$ cat src/rtl/seq_divider16.sv
// seq_divider16 -- 16-bit sequential restoring divider.
//
// The divider works one quotient bit per clock, starting at the MSB. A start
// is accepted when load=1 in IDLE or DONE. The result is presented, with
// done=1, 16 cycles after the accepting edge. In the signed build the result
// appears 17 cycles after that edge. A zero divisor finishes one cycle after
// the accepting edge. The result is held until the next accepted start or
// reset.
//
// Build option:
//   DIV_SIGNED_EN  When defined, operands are two's complement. The quotient
//                  truncates toward zero and the remainder takes the sign of
//                  the dividend. One extra cycle is used for sign correction.
//                  The ports are unchanged.
//
// Ports:
//   clk          rising-edge clock
//   rst          synchronous active-high reset
//   load         start request
//   dividend     numerator, captured on an accepted start
//   divisor      denominator, captured on an accepted start
//   quotient     registered quotient, valid while done=1
//   remainder    registered remainder, valid while done=1
//   done         result valid; held until the next accepted start or reset
//   busy         high while the divider is iterating (RUN)
//   div_by_zero  the last accepted operation had divisor==0; valid with done
module seq_divider16 (
  input  logic        clk,
  input  logic        rst,
  input  logic        load,
  input  logic [15:0] dividend,
  input  logic [15:0] divisor,
  output logic [15:0] quotient,
  output logic [15:0] remainder,
  output logic        done,
  output logic        busy,
  output logic        div_by_zero
);

  typedef enum logic [1:0] {IDLE, RUN, DONE} state_t;

`ifdef DIV_SIGNED_EN
  // 16 shift-subtract steps plus one sign-correction cycle.
  localparam logic [4:0] LOAD_COUNT = 5'd17;
`else
  localparam logic [4:0] LOAD_COUNT = 5'd16;
`endif

  state_t      state;
  logic [4:0]  count;
  logic [15:0] dq;        // dividend bits shift out the top; quotient bits shift in the bottom
  logic [15:0] part;      // partial remainder; it is always < divisor, so 16 bits are enough
  logic [15:0] dvs;       // captured divisor (its magnitude in the signed build)
  logic [15:0] orig;      // dividend as presented; used as the remainder for a zero divisor
  logic        zero;      // captured divisor was zero

  // One restoring step. The 17-bit shifted partial is compared with the divisor.
  logic [16:0] part_shift;
  logic        take;
  logic [15:0] part_diff;
  logic [15:0] part_step;
  logic [15:0] dq_step;

  always_comb begin
    part_shift = {part, dq[15]};
    take       = (part_shift >= {1'b0, dvs});
    // The subtraction is only used when take=1. In that case the result fits
    // in 16 bits, so it is done modulo 2^16.
    part_diff  = part_shift[15:0] - dvs;
    part_step  = take ? part_diff : part_shift[15:0];
    dq_step    = {dq[14:0], take};
  end

  // Operand magnitudes to capture. The unsigned build uses them unchanged.
  logic [15:0] dd_cap;
  logic [15:0] dv_cap;

`ifdef DIV_SIGNED_EN
  logic q_neg;   // quotient must be negated (operand signs differ)
  logic r_neg;   // remainder must be negated (dividend negative)

  // Two's-complement magnitude. 16'h8000 maps to 16'h8000, which is correct when read unsigned.
  always_comb begin
    dd_cap = dividend[15] ? (~dividend + 16'd1) : dividend;
    dv_cap = divisor[15]  ? (~divisor  + 16'd1) : divisor;
  end
`else
  always_comb begin
    dd_cap = dividend;
    dv_cap = divisor;
  end
`endif

  always_ff @(posedge clk) begin
    if (rst) begin
      state       <= IDLE;
      count       <= 5'd0;
      dq          <= 16'd0;
      part        <= 16'd0;
      dvs         <= 16'd0;
      orig        <= 16'd0;
      zero        <= 1'b0;
      quotient    <= 16'd0;
      remainder   <= 16'd0;
      done        <= 1'b0;
      busy        <= 1'b0;
      div_by_zero <= 1'b0;
`ifdef DIV_SIGNED_EN
      q_neg       <= 1'b0;
      r_neg       <= 1'b0;
`endif
    end else begin
      case (state)
        IDLE, DONE: begin
          if (load) begin
            dq          <= dd_cap;
            dvs         <= dv_cap;
            orig        <= dividend;
            part        <= 16'd0;
            zero        <= (divisor == 16'd0);
            count       <= LOAD_COUNT;
            done        <= 1'b0;
            div_by_zero <= 1'b0;
            busy        <= 1'b1;
            state       <= RUN;
`ifdef DIV_SIGNED_EN
            q_neg       <= dividend[15] ^ divisor[15];
            r_neg       <= dividend[15];
`endif
          end
        end

        RUN: begin
          if (zero) begin
            // A zero divisor has a fixed result and finishes on the first RUN edge.
            quotient    <= 16'hFFFF;
            remainder   <= orig;
            div_by_zero <= 1'b1;
            done        <= 1'b1;
            busy        <= 1'b0;
            count       <= 5'd0;
            state       <= DONE;
`ifdef DIV_SIGNED_EN
          end else if (count == 5'd1) begin
            // Extra cycle: apply the signs to the unsigned quotient and remainder.
            quotient    <= q_neg ? (~dq + 16'd1) : dq;
            remainder   <= r_neg ? (~part + 16'd1) : part;
            done        <= 1'b1;
            busy        <= 1'b0;
            count       <= 5'd0;
            state       <= DONE;
`endif
          end else begin
            dq    <= dq_step;
            part  <= part_step;
            count <= count - 5'd1;
`ifndef DIV_SIGNED_EN
            if (count == 5'd1) begin
              quotient  <= dq_step;
              remainder <= part_step;
              done      <= 1'b1;
              busy      <= 1'b0;
              state     <= DONE;
            end
`endif
          end
          // load is ignored here: operands and progress stay as they are.
        end

        default: state <= IDLE;
      endcase
    end
  end

endmodule
$ cat config.mk
export PLATFORM = asap7
export DESIGN_NAME = seq_divider16
export DESIGN_NICKNAME = d
export VERILOG_FILES = /design/src/rtl/seq_divider16.sv
export SDC_FILE = /design/constraint.sdc
export NUM_CORES = 1
export LEC_CHECK = 0
export BUFFER_PORTS_ARGS = -buffer_cell BUFx3_ASAP7_75t_R
export CAP_MARGIN = 15
export CORE_ASPECT_RATIO = 2
export CORE_MARGIN = 0.75
export CORE_UTILIZATION = 40
export CORNER = BC
export DETAILED_ROUTE_END_ITERATION = 10
export GPL_ROUTABILITY_DRIVEN = 0
export PLACE_DENSITY = 0.56
export SKIP_LAST_GASP = 1
export SYNTH_ARGS = -nofsm -noshare
export SYNTH_HDL_FRONTEND = slang
export SYNTH_SLANG_ARGS = --single-unit
$ cat constraint.sdc
# times in ps, capacitances in fF
create_clock -name clk -period 510 [get_ports clk]
set_input_delay 25.5 -clock clk [delete_from_list [all_inputs] [get_ports clk]]
set_output_delay 25.5 -clock clk [all_outputs]
set_load 5 [all_outputs]
$ cat asap7_excerpts/config.mk
# Some lines of asap7/config.mk
# A value set with ?= is a default, which the design's own settings replace.
export DONT_USE_CELLS          = *x1p*_ASAP7* *xp*_ASAP7*
export DONT_USE_CELLS          += SDF* ICG*
export MIN_ROUTING_LAYER       ?= M2
export MIN_CLK_ROUTING_LAYER   ?= M4
export MAX_ROUTING_LAYER       ?= M7
$ cat asap7_excerpts/tech.lef
# Some lines of asap7/lef/asap7_tech_1x_201209.lef
LAYER M1
  TYPE ROUTING ;
  DIRECTION VERTICAL ;
  PITCH 0.036 ;
  WIDTH 0.018 ;
END M1
LAYER M2
  TYPE ROUTING ;
  DIRECTION HORIZONTAL ;
  WIDTH 0.018 ;
  PITCH 0.045 0.036 ;
END M2
LAYER M3
  TYPE ROUTING ;
  DIRECTION VERTICAL ;
  PITCH 0.036 ;
  WIDTH 0.018 ;
END M3
LAYER M4
  TYPE ROUTING ;
  DIRECTION HORIZONTAL ;
  PITCH 0.048 ;
  WIDTH 0.024 ;
END M4
LAYER M5
  TYPE ROUTING ;
  DIRECTION VERTICAL ;
  PITCH 0.048 ;
  WIDTH 0.024 ;
END M5
LAYER M6
  TYPE ROUTING ;
  DIRECTION HORIZONTAL ;
  PITCH 0.064 ;
  WIDTH 0.032 ;
END M6
LAYER M7
  TYPE ROUTING ;
  DIRECTION VERTICAL ;
  PITCH 0.064 ;
  WIDTH 0.032 ;
  TYPE ROUTING ;
  DIRECTION VERTICAL ;
END M7
# Some lines of asap7/lef/asap7sc7p5t_28_R_1x_220121a.lef
SITE asap7sc7p5t
  CLASS CORE ;
  SIZE 0.054 BY 0.270 ;
END asap7sc7p5t
$ cat asap7_excerpts/setRC.tcl
# Some lines of asap7/setRC.tcl
# kohm/um and fF/um, for estimates until the routed wires are extracted.
set_layer_rc -layer M2 -resistance 4.62311E-02 -capacitance 1.84542E-01
set_layer_rc -layer M3 -resistance 3.63251E-02 -capacitance 1.53955E-01
set_layer_rc -layer M4 -resistance 2.03083E-02 -capacitance 1.89434E-01
set_layer_rc -layer M5 -resistance 1.93005E-02 -capacitance 1.71593E-01
set_layer_rc -layer M6 -resistance 1.18619E-02 -capacitance 1.76146E-01
set_layer_rc -layer M7 -resistance 1.25311E-02 -capacitance 1.47030E-01
set_wire_rc -signal -resistance 3.23151E-02 -capacitance 1.73323E-01
set_wire_rc -clock -resistance 5.13971E-02 -capacitance 1.44549E-01
$ cat asap7_excerpts/cells.lib
/* Excerpt of the cell library that the flow read, with its values unchanged. Cells: for some kinds
   of gate, the type with the most total area after synthesis (run 1). It also covers part of the
   worst setup path after synthesis (run 1). Some of that path's arcs have their delay table, in
   full. Where several tables fit an arc's edges, the slowest sets its delay; tables that set no
   delay on this path are left out. The other tables are samples, cut to their first index points.
   Units and nominal conditions, the same in each file, are given once. Other cells, attributes and
   tables are omitted. */
/* asap7/lib/NLDM/asap7sc7p5t_AO_RVT_FF_nldm_211120.lib.gz */
library (asap7sc7p5t_AO_RVT_FF_nldm_211120) {
  delay_model : table_lookup;
  capacitive_load_unit (1,ff);
  leakage_power_unit : "1pW";
  time_unit : "1ps";
  voltage_unit : "1V";
  nom_temperature : 0;
  nom_voltage : 0.77;
  operating_conditions (PVT_0P77V_0C) {
    process : 1;
    temperature : 0;
    voltage : 0.77;
  }
  lu_table_template (delay_template_7x7_x1) {
    variable_1 : input_net_transition;
    variable_2 : total_output_net_capacitance;
  }
  cell (AO32x1_ASAP7_75t_R) {
    area : 0.11664;
    pin (Y) {
      direction : output;
      function : "(A1 * A2 * A3) + (B1 * B2)";
      max_capacitance : 46.08;
      timing () {
        related_pin : "A3";
        timing_sense : positive_unate;
        timing_type : combinational;
        when : "(A1 * A2 * B1 * !B2)";
        cell_fall (delay_template_7x7_x1) {
          index_1 ("5, 10, 20, 40, 80, 160, 320");
          index_2 ("0.72, 1.44, 2.88, 5.76, 11.52, 23.04, 46.08");
          values ( \
            "21.8081, 24.2785, 28.3827, 35.6179, 49.2174, 75.9491, 129.232", \
            "22.9858, 25.4616, 29.5861, 36.8245, 50.4345, 77.1681, 130.447", \
            "25.3954, 27.8719, 31.988, 39.2396, 52.8307, 79.5636, 132.841", \
            "29.5732, 32.0633, 36.2529, 43.5279, 57.1283, 83.8606, 137.139", \
            "36.1742, 38.8419, 43.1367, 50.5212, 64.1755, 90.9716, 144.233", \
            "46.1732, 49.0263, 53.5433, 61.1223, 74.923, 101.74, 155.126", \
            "62.4697, 65.6194, 70.5997, 78.5786, 92.414, 119.303, 172.698" \
          );
        }
      }
    }
    pin (A1) {
      direction : input;
      capacitance : 0.555933;
      rise_capacitance : 0.551033;
      fall_capacitance : 0.555933;
    }
    pin (A2) {
      direction : input;
      capacitance : 0.469737;
      rise_capacitance : 0.469737;
      fall_capacitance : 0.466388;
    }
    pin (A3) {
      direction : input;
      capacitance : 0.517448;
      rise_capacitance : 0.517448;
      fall_capacitance : 0.513832;
    }
    pin (B1) {
      direction : input;
      capacitance : 0.485909;
      rise_capacitance : 0.485159;
      fall_capacitance : 0.485909;
    }
    pin (B2) {
      direction : input;
      capacitance : 0.443089;
      rise_capacitance : 0.443089;
      fall_capacitance : 0.437955;
    }
  }
}
/* asap7/lib/NLDM/asap7sc7p5t_INVBUF_RVT_FF_nldm_220122.lib.gz */
library (asap7sc7p5t_INVBUF_RVT_FF_nldm_211120) {
  lu_table_template (delay_template_7x7_x1) {
    variable_1 : input_net_transition;
    variable_2 : total_output_net_capacitance;
  }
  cell (BUFx6f_ASAP7_75t_R) {
    area : 0.1458;
    pin (Y) {
      direction : output;
      function : "A";
      max_capacitance : 184.32;
      timing () {
        related_pin : "A";
        timing_sense : positive_unate;
        timing_type : combinational;
        cell_fall (delay_template_7x7_x1) {
          index_1 ("5, 10, 20, 40, 80, 160, 320");
          index_2 ("2.88, 5.76, 11.52, 23.04, 46.08, 92.16, 184.32");
          values ( \
            "11.6621, 13.293, 16.0337, 20.8956, 30.1405, 48.369, 84.7359", \
            "13.3651, 14.9841, 17.745, 22.5971, 31.841, 50.0699, 86.4332", \
            "16.4406, 18.0847, 20.795, 25.6444, 34.9128, 53.1437, 89.5148", \
            "20.8547, 22.59, 25.426, 30.38, 39.6808, 57.9089, 94.2168", \
            "27.0463, 28.9333, 31.9833, 37.1106, 46.4456, 64.7215, 101.006", \
            "35.7222, 37.8226, 41.1084, 46.4533, 55.8543, 74.0139, 110.301", \
            "48.2373, 50.5824, 54.2681, 60.1279, 69.7688, 87.9994, 124.265" \
          );
        }
      }
    }
    pin (A) {
      direction : input;
      capacitance : 1.33316;
      rise_capacitance : 1.33316;
      fall_capacitance : 1.32962;
    }
  }
}
/* asap7/lib/NLDM/asap7sc7p5t_OA_RVT_FF_nldm_211120.lib.gz */
library (asap7sc7p5t_OA_RVT_FF_nldm_211120) {
  cell (OA211x2_ASAP7_75t_R) {
    area : 0.11664;
    leakage_power () {
      value : 109.87;
    }
    pin (Y) {
      direction : output;
      function : "(A1 * B * C) + (A2 * B * C)";
      max_capacitance : 92.16;
    }
    pin (A1) {
      direction : input;
      capacitance : 0.541166;
      rise_capacitance : 0.536639;
      fall_capacitance : 0.541166;
    }
    pin (A2) {
      direction : input;
      capacitance : 0.570419;
      rise_capacitance : 0.570067;
      fall_capacitance : 0.570419;
    }
    pin (B) {
      direction : input;
      capacitance : 0.437017;
      rise_capacitance : 0.437017;
      fall_capacitance : 0.430291;
    }
    pin (C) {
      direction : input;
      capacitance : 0.447261;
      rise_capacitance : 0.447261;
      fall_capacitance : 0.439142;
    }
  }
}
/* asap7/lib/NLDM/asap7sc7p5t_SIMPLE_RVT_FF_nldm_211120.lib.gz */
library (asap7sc7p5t_SIMPLE_RVT_FF_nldm_250407) {
  cell (NAND2x1_ASAP7_75t_R) {
    area : 0.08748;
    cell_leakage_power : 73.0228;
    leakage_power () {
      value : 73.0228;
    }
    pin (Y) {
      direction : output;
      function : "(!A) + (!B)";
      max_capacitance : 46.08;
    }
    pin (A) {
      direction : input;
      capacitance : 1.07898;
      rise_capacitance : 1.07898;
      fall_capacitance : 1.04531;
    }
    pin (B) {
      direction : input;
      capacitance : 1.08055;
      rise_capacitance : 1.07894;
      fall_capacitance : 1.08055;
    }
  }
  cell (XNOR2x2_ASAP7_75t_R) {
    area : 0.16038;
    cell_leakage_power : 154.365;
    leakage_power () {
      value : 154.365;
    }
    pin (Y) {
      direction : output;
      function : "(A * B) + (!A * !B)";
      max_capacitance : 92.16;
    }
    pin (A) {
      direction : input;
      capacitance : 1.08224;
      rise_capacitance : 1.07583;
      fall_capacitance : 1.08224;
    }
    pin (B) {
      direction : input;
      capacitance : 1.01434;
      rise_capacitance : 1.01434;
      fall_capacitance : 0.918217;
    }
  }
}
/* asap7/lib/NLDM/asap7sc7p5t_SEQ_RVT_FF_nldm_220123.lib */
library (asap7sc7p5t_SEQ_RVT_FF_nldm_220123) {
  lu_table_template (delay_template_7x7) {
    variable_1 : input_net_transition;
    variable_2 : total_output_net_capacitance;
  }
  power_lut_template (passive_power_template_7x1) {
    variable_1 : input_transition_time;
  }
  cell (DFFHQNx1_ASAP7_75t_R) {
    area : 0.2916;
    leakage_power () {
      value : 150.698;
    }
    pin (QN) {
      direction : output;
      function : "IQN";
      max_capacitance : 46.08;
      timing () {
        related_pin : "CLK";
        timing_sense : non_unate;
        timing_type : rising_edge;
        cell_fall (delay_template_7x7) {
          index_1 ("5, 10, 20, 40, 80, 160, 320");
          index_2 ("0.72, 1.44, 2.88, 5.76, 11.52, 23.04, 46.08");
          values ( \
            "32.221, 35.789, 41.5655, 50.4255, 65.2031, 92.4605, 145.878", \
            "33.746, 37.3171, 43.095, 51.954, 66.7169, 93.9906, 147.409", \
            "36.461, 40.0331, 45.8049, 54.6668, 69.46, 96.7046, 150.123", \
            "40.3932, 43.9543, 49.7248, 58.5865, 73.3693, 100.627, 154.045", \
            "45.564, 49.1282, 54.8955, 63.7651, 78.5317, 105.809, 159.231", \
            "52.3004, 55.8437, 61.6145, 70.4879, 85.2735, 112.537, 165.966", \
            "60.604, 64.1543, 69.9242, 78.7897, 93.5819, 120.861, 174.31" \
          );
        }
      }
    }
    pin (CLK) {
      direction : input;
      capacitance : 0.52201;
      rise_capacitance : 0.517449;
      fall_capacitance : 0.52201;
      internal_power () {
        when : "(!D * !QN)";
        fall_power (passive_power_template_7x1) {
          index_1 ("5, 10");
          values ( \
            "0.729938, 0.724046" \
          );
        }
      }
    }
    pin (D) {
      direction : input;
      capacitance : 0.62135;
      rise_capacitance : 0.62135;
      fall_capacitance : 0.619256;
    }
    ff (IQN,IQNN) {
      clocked_on : "CLK";
      next_state : "!D";
    }
  }
}
* Use of the excerpt's cells after synthesis (run 1) *
cells by type
  cell                           number  total area (um^2)
  DFFHQNx1                       107     31.201
  OA211x2                        64      7.465
  NAND2x1                        53      4.636
  XNOR2x2                        23      3.689
  AO32x1                         11      1.283
  BUFx6f                         2       0.292
  types not in the excerpt (35)  385     37.281
  all cells                      645     85.847

* Slew, load and delay along the worst setup path after synthesis (run 1) *
OpenSTA, ideal clock, no wires.

launch
  kind = register -> register
  clock arrival at the launching flip-flop = 0.0 ps

arcs
  cell      pins       edge in and out  input transition (ps)  output load (fF)  arc delay (ps)
  DFFHQNx1  CLK to QN  rise to fall     0.0                    5.90              49.2
  XNOR2x1   B to Y     fall to fall     38.8                   1.68              23.8
  AND2x4    A to Y     fall to fall     17.3                   1.65              17.4
  AO32x1    A3 to Y    fall to fall     5.8                    1.12              23.4
  AO221x1   A2 to Y    fall to fall     10.7                   2.20              27.1
  AO221x2   A2 to Y    fall to fall     15.9                   2.64              30.3
  BUFx6f    A to Y     fall to fall     13.5                   8.23              17.2
  AND3x2    A to Y     fall to fall     10.5                   1.70              14.2
  XNOR2x1   B to Y     fall to fall     7.2                    0.97              14.2
  AO221x1   B2 to Y    fall to fall     11.7                   0.43              20.3
  OA211x2   B to Y     fall to fall     7.9                    0.62              24.8

end of the path
  arrival = 261.9 ps
  required time = 499.9 ps
  slack = 238.0 ps

==> out/metrics.cfg, run 1 <==
[power]
power_mw = 0.773
pwr-share-clk_pct = 25.3
p_switching_mw = 0.231
swShare_pct = 29.8
peakVddDrop_mv = 1.79
p_per_area_nw_per_um2 = 7980
power_frac_comb_pct = 27.8
seqPwrFrac_pct = 46.9
intPower_mw = 0.543
leakage_nw = 63.0

[drt]
vias = 6133
first_pass_iters = 4
routed_via_density = 7.09
routed_wl_mm = 2.02
wl_per_cell_um = 2.34
drt_iter0_drc = 136
drc = 0
detail-route-antenna-nets = 0

[clocking]
cts_tree = done
cts.sinks = 107
cts_setup_buffers = 0
numCtsBuffers = 9
root_buffer = BUFx4
cts.path.max_buffers = 2
clk_pin_slew_ps = 22
clk_latency_ps = 53
htreeDepth = 3
ctsHoldBuffers = 21
cts.repair.resized = 0

[timing]
rsz0062_at_grt = no
min_period_over_period_pct = 57.4
max_freq_ghz = 3.42
period_needed_ps = 293
setup_violations = 0
worstMarginPinSlew_ps = 189
fin_setup_tns_ps = 0
finalHoldViolations = 0
slew_viol_final = 0
max_slew_margin_pct = 40.8
fin_worst_skew_ps = 4.77

[worst_setup_path]
worstPathRequired_ps = 548
critical_path.top_delay_family = compound AO/OA/AOI/OAI gates
cpMostUsedCell = AND2x4
critical-path-slowest-cell = DFFHQNx1
worstSetupStartpointType = flop
critPathMaxStageDelay_ps = 58
reg2reg_slack_ps = 217
crit_buf_inv = 0
end_kind = flop
r2r-start = dvs[6]
path_class = flop to flop
worstPathArrival_ps = 331
r2r_cells = 9
path_cells = XNOR2x1 -> AND2x4 -> AO32x1 -> AO221x1 -> AO221x2 -> AND2x4 -> AND3x1 -> XNOR2x2 -> OAI22x1
worstReg2RegEnd = part[14]
cp_max_fo = 12

[synth]
synth_top_cell_by_area = DFFHQNx1
avgSynthCellArea_um2 = 0.133
syn_inst = 645
synth_cell_types = 41
synth_top_cells_by_count = DFFHQNx1 (107), INVx1 (75), OA211x2 (64)
synth_top_cells_by_area = DFFHQNx1 (36%), OA211x2 (8.7%), NAND2x1 (5.4%)
ys_warn_count = 1
ys.flop_type = DFFHQNx1
async_flop_share_pct = 0
netlist_area_um2 = 85.8
syn_nets = 681
yosys.cell_count.top_type = DFFHQNx1
synth_top_area_share_pct = 36.3
ys_ff_latch = 107
yosysSeqAreaShare_pct = 36.3

[worst_hold_path]
hp-start = dividend[6]
min_to = dq[6]
hold_depth = 4
holdCritPathClass = input port to flop

[global_routing]
first_global_vias = 5834
grt_pass1_wl_mm = 3.07
grt_usage_pct = 9.57
gr-total-overflow = 0
grt_max_degree = 47

[finish]
drive_gt1_share_pct = 42.5
final_nets = 745
syn2layout_area_growth_pct = 12.9
insertedDiodeCount = 0

[placement]
portBuffers = 69
dp_hpwl_mm = 1.51

[die]
die_w_um = 11.9
die_area_um2 = 263
initial_core_util_pct = 40.6
rows = 76
die_y_um = 22.2
fp.coreArea_um2 = 212
pin_count = 70

[flow_run]
maxCapViolations = 0

[outcome]
outcome = finished, final reports clean

[sequential cells by signal, indices dropped and copies added, names as in the netlist]
| register | cells |
|---|---|
| dq | 16 |
| dvs | 16 |
| orig | 16 |
| part | 16 |
| quotient | 16 |
| remainder | 16 |
| count | 5 |
| state | 2 |
| busy | 1 |
| div_by_zero | 1 |
| done | 1 |
| zero | 1 |
[cells in the final DEF, fill, tap and decap left out, types with 9 or more instances in the layout]
master and instances:
DFFHQNx1 107, INVx1 75, BUFx3 74, OA211x2 64, NAND2x1 53, AND2x2 40
AO21x1 33, XNOR2x2 23, BUFx2 23, AND3x1 21, AOI21x1 21, OA21x2 20
OR2x2 16, AOI211x1 16, AO221x1 13, AO32x1 11, OR3x1 11, NOR2x1 10
OAI22x1 10, XNOR2x1 9, BUFx4 9
[through the flow]
stage,util [%],instance area (um2),instances,hold WS (ps),setup slack [ps]
3_3_place_gp,44.2,93.5,829,39.0,219
2_1_floorplan,-,85.8,645,33.3,238
5_1_grt,45.8,96.9,865,0.0646,212
3_5_place_dp,44.2,93.5,829,39.2,216
4_1_cts,45.8,96.9,865,1.18,221
6_report,45.8,96.9,865,2.74,217
[metal layers]
layer  routed length (um)  part of all wire (%)  vias to the layer above  global-route usage (%)
M7                      0                     0                        -                       0
M1                      -                     -                     2363                       -
M3                   1200                    59                      287                    23.2
M6                      0                     0                        0                       0
M5                     45                   2.2                        0                    2.36
M4                     97                   4.8                       62                    2.09
M2                    681                    34                     3421                    17.9
[power groups by stage]
stage / Combinational (mW) / Sequential, mW / Clock [mW]
after floorplan: 0.185 / 0.371 / 0
after global placement: 0.210 / 0.376 / 0
after detailed placement: 0.210 / 0.376 / 0
after CTS: 0.215 / 0.363 / 0.198
after global routing: 0.223 / 0.365 / 0.206
final: 0.215 / 0.363 / 0.195
[worst reg2reg max path: cells and delay by family, from the launching register on]
family	cells	stage delay (ps)
AND/OR/NAND/NOR	3	66
AO/OA/AOI/OAI	4	102
XOR/XNOR	2	53
flip-flops	1	58
[cell families after synthesis]
logic type               after synthesis  synth area share (%)
AND/OR/NAND/NOR                      167                  17.7
adder cells (fa/ha/maj)                8                  1.31
XOR/XNOR                              38                  7.25
buffers and inverters                117                  7.61
flip-flops                           107                  36.3
AO/OA/AOI/OAI                        208                  29.7
[worst max path at each step]
stage	from	endpoint	cells after the start
after floorplan	dvs[6]	remainder[6]	10
after global placement	dvs[3]	remainder[4]	9
after detailed placement	dvs[6]	remainder[5]	9
after CTS	dvs[3]	remainder[4]	9
after global routing	dvs[6]	remainder[8]	9
final	dvs[6]	part[14]	9
[layout make-up]
class / instances / area, um2
fillers: 1129 / 115
multi-input cells: 421 / 48.1
well taps: 152 / 4.43
repair buffers: 95 / 8.00
clock buffers: 15 / 1.88
inverters: 75 / 3.28
flip-flops and latches: 107 / 31.2
Power figures use the tool's default switching activity.
==> run 2, diff against run 1 <==
==> constraint.sdc (replaced) <==
# times in ps, capacitances in fF
create_clock -name clk -period 275 [get_ports clk]
set_input_delay 13.75 -clock clk [delete_from_list [all_inputs] [get_ports clk]]
set_output_delay 13.75 -clock clk [all_outputs]
set_load 5 [all_outputs]
==> run 2 against run 1 <==
- critical path depth increased by 1
- sequential share of layout area decreased by 2.3 points
- routed wire length increased by 8.3%
- largest cell class unchanged
- highest routed layer unchanged
==> out/metrics.cfg, run 2 (same netlist as run 1, synthesis figures left out) <==
[outcome]
outcome = finished, final reports clean

[global_routing]
grt_max_degree = 32  ; -32%
first_global_vias = 6445  ; +10%
grt_usage_pct = 10.4  ; +0.79 points
grt_pass1_wl_mm = 3.34  ; +8.5%
gr-total-overflow = 0  ; unchanged

[power]
p_per_area_nw_per_um2 = 14100  ; +77%
swShare_pct = 30.0  ; +0.18 points
power_frac_comb_pct = 30.5  ; +2.7 points
leakage_nw = 70.6  ; +12%
intPower_mw = 1.03  ; +90%
peakVddDrop_mv = 3.47  ; +94%
p_switching_mw = 0.443  ; +92%
pwr-share-clk_pct = 24.2  ; -1.1 points
power_mw = 1.48  ; +91%
seqPwrFrac_pct = 45.3  ; -1.6 points

[drt]
first_pass_iters = 4  ; unchanged
vias = 6480  ; +5.7%
routed_wl_mm = 2.19  ; +8.3%
detail-route-antenna-nets = 0  ; unchanged
routed_via_density = 6.79  ; -4.2%
wl_per_cell_um = 2.30  ; -1.8%
drc = 0  ; unchanged
drt_iter0_drc = 121  ; -11%

[timing]
slew_viol_final = 0  ; unchanged
worstMarginPinSlew_ps = 101  ; -88.4 ps
period_needed_ps = 268  ; -24.9 ps
max_slew_margin_pct = 68.5  ; +28 points
max_freq_ghz = 3.74  ; +9.3%
hold_slack_ps = 3.89  ; +1.15 ps
setup_violations = 0  ; unchanged
fin_worst_skew_ps = 4.56  ; -0.213 ps
finalHoldViolations = 0  ; unchanged
rsz0062_at_grt = no
min_period_over_period_pct = 97.3  ; +40 points
fin_setup_tns_ps = 0  ; unchanged

[worst_setup_path]
path_class = flop to flop
crit_start = part[4]
r2r-start = part[4]
worstPathRequired_ps = 313  ; -235 ps
critical-path-slowest-cell = DFFHQNx1
worstPathArrival_ps = 306  ; -25 ps
crit_buf_inv = 1  ; +1
critPathMaxStageDelay_ps = 50  ; -8 ps
critical_path.top_delay_family = simple AND/OR/NAND/NOR gates
end_kind = flop
worstSetupStartpointType = flop
cpMostUsedCell = AND2x4
path_cells = XNOR2x1 -> AND2x4 -> BUFx3 -> AND2x2 -> AO221x1 -> AO221x2 -> AND2x4 -> AND3x1 -> XNOR2x2 -> OAI22x1
cp_max_fo = 8  ; -4

[die]
initial_core_util_pct = 40.6  ; unchanged
rows = 76  ; unchanged
die_area_um2 = 263  ; unchanged
die_w_um = 11.9  ; unchanged
fp.coreArea_um2 = 212  ; unchanged
pin_count = 70  ; unchanged
die_y_um = 22.2  ; unchanged

[placement]
portBuffers = 69  ; unchanged
dp_hpwl_mm = 1.68  ; +11%
place_area_um2 = 98.1  ; +4.9%

[finish]
drive_gt1_share_pct = 48.8  ; +6.3 points
final_cell_mix = BUFx3 (121), DFFHQNx1 (107), INVx1 (75), OA211x2 (64), BUFx2 (61)
postLayoutCoreUtil_pct = 49.3  ; +3.5 points
design_area_um2 = 104  ; +7.7%
final_common_cell = BUFx3
insertedDiodeCount = 0  ; unchanged
final_nets = 834  ; +12%
syn2layout_area_growth_pct = 21.6

[clocking]
numCtsBuffers = 9  ; unchanged
clk_latency_ps = 52  ; about the same
cts_tree = done
htreeDepth = 3  ; unchanged
clk_pin_slew_ps = 23  ; about the same
cts.sinks = 107  ; unchanged
cts.path.max_buffers = 2  ; unchanged
root_buffer = BUFx4

[worst_hold_path]
holdCritPathClass = input port to flop
hp-start = divisor[2]

[flow_run]
maxCapViolations = 0  ; unchanged

-- run 2: changes by cell type in the layout (fill, tap and decap cells not counted), sizes merged --
cell	change
AO221	+1
BUF	+88
-- run 2: power groups by stage --
stage | Combinational (mW) | Clock, mW | Sequential [mW]
3_5_place_dp | 0.428 | 0 | 0.693
3_3_place_gp | 0.426 | 0 | 0.693
2_1_floorplan | 0.344 | 0 | 0.689
4_1_cts | 0.448 | 0.360 | 0.670
6_report | 0.451 | 0.357 | 0.669
5_1_grt | 0.467 | 0.375 | 0.672
-- run 2: routing by layer --
layer	wire length (um)	GRT usage, %	up-vias	part of all wire [%]
M4	100	1.81	66	4.6
M2	695	18.1	3590	32
M7	0	0	-	0
M6	0	0	0	0
M3	1330	26.3	278	60
M1	-	-	2546	-
M5	69	2.85	0	3.1
-- run 2: worst paths after layout --
check | endpoint | slack [ps] | cells after the start
worst min register to register | dq[13] | 43 | 1
worst max-delay path | part[14] | 7 | 10
worst max register to register | part[14] | 7 | 10
worst min-delay path | dvs[2] | 4 | 4
-- run 2: area by class of cell --
cell class / count / area [um2]
fillers: 1120 / 107
multi-input cells: 422 / 48.3
flip-flops and latches: 107 / 31.2
repair buffers: 183 / 15.3
well taps: 152 / 4.43
inverters: 75 / 3.28
clock buffers: 15 / 1.85
-- run 2: repair_timing --
| item | CTS | global route |
|---|---|---|
| setup buffers | 0 | 0 |
| endpoints found under the setup margin | 0 | 5 |
| hold buffers | 59 | 0 |
| hold endpoints to repair | 52 | 0 |
| resized for setup | 0 | 0 |
-- run 2: through the flow --
| step | instances | worst slack (ps) |
|---|---|---|
| 3_3_place_gp | 879 | 3.72 |
| 3_5_place_dp | 879 | 0.0207 |
| 4_1_cts | 953 | 5.15 |
| 5_1_grt | 954 | 1.87 |
| 2_1_floorplan | 645 | 3.02 |
| 6_report | 954 | 7.35 |
-- run 2: worst register-to-register path: stages (launching register included) --
cell and delay [ps]:
DFFHQNx1 50, XNOR2x1 21, AND2x4 16, BUFx3 12, AND2x2 14, AO221x1 23, AO221x2 35, AND2x4 22
AND3x1 23, XNOR2x2 29, OAI22x1 9
==> run 3, diff against run 2 <==
--- a/config.mk
+++ b/config.mk
@@ -9,12 +9,13 @@
 export CAP_MARGIN = 15
 export CORE_ASPECT_RATIO = 2
 export CORE_MARGIN = 0.75
-export CORE_UTILIZATION = 40
+export CORE_UTILIZATION = 64
 export CORNER = BC
 export DETAILED_ROUTE_END_ITERATION = 10
 export GPL_ROUTABILITY_DRIVEN = 0
-export PLACE_DENSITY = 0.56
+export PLACE_DENSITY = 0.83
 export SKIP_LAST_GASP = 1
 export SYNTH_ARGS = -nofsm -noshare
 export SYNTH_HDL_FRONTEND = slang
 export SYNTH_SLANG_ARGS = --single-unit
+export TNS_END_PERCENT = 1
==> constraint.sdc (replaced) <==
# times in ps, capacitances in fF
create_clock -name clk -period 310 [get_ports clk]
set_input_delay 15.5 -clock clk [delete_from_list [all_inputs] [get_ports clk]]
set_output_delay 15.5 -clock clk [all_outputs]
set_load 5 [all_outputs]
==> run 3 against run 2 <==
- first-iteration DRC count rose by 20%
- critical path depth down 1
- final cell count shrank 8.3%
==> out/metrics.cfg, run 3 (same netlist as run 1, synthesis figures left out) <==
[finish]
multi_input_area_um2 = 48.1  ; -0.30%
syn2layout_area_growth_pct = 15.9
final_cells = 875  ; -8.3%
final_nets = 786  ; -5.8%
final_cell_mix = DFFHQNx1 (107), BUFx3 (79), INVx1 (75), OA211x2 (64), BUFx2 (55)
drive_gt1_share_pct = 45.7  ; -3.1 points
seq_area_um2 = 31.2  ; unchanged
fillerInstances = 624  ; -44%
final_common_cell = DFFHQNx1
insertedDiodeCount = 0  ; unchanged

[worst_setup_path]
path_class = flop to flop
end_kind = flop
cp_max_fo = 12  ; +4
worstSetupStartpointType = flop
worstPathRequired_ps = 361  ; +48 ps
worstPathArrival_ps = 344  ; +38 ps
r2r_cells = 9  ; -1

[timing]
max_slew_margin_pct = 59.7  ; -8.8 points
rsz0062_at_grt = no
finalHoldViolations = 0  ; unchanged
slew_viol_final = 0  ; unchanged
setup_violations = 0  ; unchanged
fin_ws_ps = 17.1  ; +9.75 ps
worstMarginPinSlew_ps = 129  ; +28.1 ps
fin_worst_skew_ps = 5.02  ; +0.463 ps
period_needed_ps = 293  ; +25.2 ps
max_freq_ghz = 3.41  ; -8.6%
min_period_over_period_pct = 94.5  ; -2.8 points
fin_setup_tns_ps = 0  ; unchanged

[global_routing]
use_m3_pct = 32.2  ; +5.9 points
grt_usage_pct = 13.5  ; +3.2 points
grt_max_degree = 46  ; +44%
gr-total-overflow = 0  ; unchanged
use_m2_pct = 26.4  ; +8.3 points
grt_pass1_wl_mm = 2.95  ; -12%
grt-busiest-layer = M3
m4_usage_pct = 1.99  ; +0.17 points
first_global_vias = 6121  ; -5.0%

[die]
die_w_um = 9.69  ; -18%
initial_core_util_pct = 65.0  ; +24 points
fp.coreArea_um2 = 132  ; -38%
rows = 60  ; -21%
die_area_um2 = 173  ; -34%
die_y_um = 17.9  ; -20%
pin_count = 70  ; unchanged

[power]
p_per_area_nw_per_um2 = 12700  ; -10%
intPower_mw = 0.849  ; -18%
seqPwrFrac_pct = 47.4  ; +2.1 points
leakage_nw = 65.2  ; -7.5%
peakVddDrop_mv = 4.06  ; +17%
swShare_pct = 32.6  ; +2.6 points
pwr-share-clk_pct = 23.7  ; -0.5 points
p_switching_mw = 0.411  ; -7.1%
power_frac_comb_pct = 28.9  ; -1.6 points

[drt]
first_pass_iters = 7  ; +3
detail-route-antenna-nets = 0  ; unchanged
routed_wl_mm = 1.85  ; -15%
drc = 0  ; unchanged
wl_m4_um = 126  ; +26%
drt_iter0_drc = 145  ; +20%
routed_via_density = 7.24  ; +6.6%
wl_per_cell_um = 2.12  ; -7.8%
m2Wirelength_um = 575  ; -17%
wl_m3_mm = 1.08  ; -19%
vias = 6334  ; -2.3%

[clocking]
clk_pin_slew_ps = 24  ; about the same
cts_tree = done
root_buffer = BUFx4
numCtsBuffers = 9  ; unchanged
htreeDepth = 3  ; unchanged
cts_setup_buffers = 0  ; unchanged
cts.sinks = 107  ; unchanged
clk_latency_ps = 52  ; about the same
cts.path.max_buffers = 2  ; unchanged

[placement]
dp_cells = 804  ; -8.5%
portBuffers = 69  ; unchanged
dp_hpwl_mm = 1.38  ; -18%
place_ws_ps = 14.7  ; +14.7 ps

[flow_run]
maxCapViolations = 0  ; unchanged

[worst_hold_path]
hold_depth = 3  ; -1
holdCritPathClass = input port to flop

[outcome]
outcome = finished, final reports clean

==> run 3: cell types whose count changed in the layout (fill, tap and decap cells not counted), moves of 2 or more <==
cell,delta
BUFx4f,-2
INVx5,+3
CKINVDCx6p67,+2
BUFx2,-6
BUFx3,-42
==> run 3: stage by stage <==
step	power, mW	util (%)	area [um2]	hold slack, ps
floorplan	0.916	-	85.8	23.3
global placement	0.959	70.6	93.3	36.4
detailed placement	0.962	70.6	93.3	36.5
CTS	1.26	75.2	99.4	0.302
global route	1.29	75.3	99.5	1.19
finish	1.26	75.3	99.5	1.73
==> run 3: cell type report <==
cell class,instances,area share (%)
inverters,75,3.30
clock buffers,10,1.04
flip-flops and latches,107,31.4
well taps,120,3.52
multi-input cells,421,48.4
repair buffers,136,11.3
clock inverters,6,1.13
==> run 3: power groups by stage <==
stage	registers (mW)	logic [mW]	clock network (mW)
6_report	0.597	0.365	0.299
4_1_cts	0.597	0.362	0.298
2_1_floorplan	0.611	0.305	0
5_1_grt	0.599	0.378	0.310
3_5_place_dp	0.617	0.346	0
3_3_place_gp	0.616	0.343	0
==> run 3: repair_timing <==
action | in CTS | in global routing
hold buffers | 54 | 1
resized for setup | 0 | 0
hold endpoints to repair | 46 | 1
==> run 3: path summary, 6_finish.rpt <==
path | end | slack (ps) | from
max | remainder[5] | 17 | dvs[3]
min | dvs[1] | 2 | divisor[1]
max reg2reg | remainder[5] | 17 | dvs[3]
min reg2reg | part[7] | 41 | part[7]
==> run 3: critical path, cell delays in order, from the launching register on <==
cell      delay, ps
DFFHQNx1         57
XNOR2x2          28
AND2x2           15
OA31x2           23
AO221x1          25
AO221x2          43
AND3x1           27
XNOR2x2          27
OR3x1            20
OA211x2          25
==> run 3: metal layers <==
metal  share of wire [%]  vias up
M7                     0        -
M6                 0.054        0
M5                   3.8        2
M4                   6.8       76
M3                    58      386
M2                    31     3421
M1                     -     2449
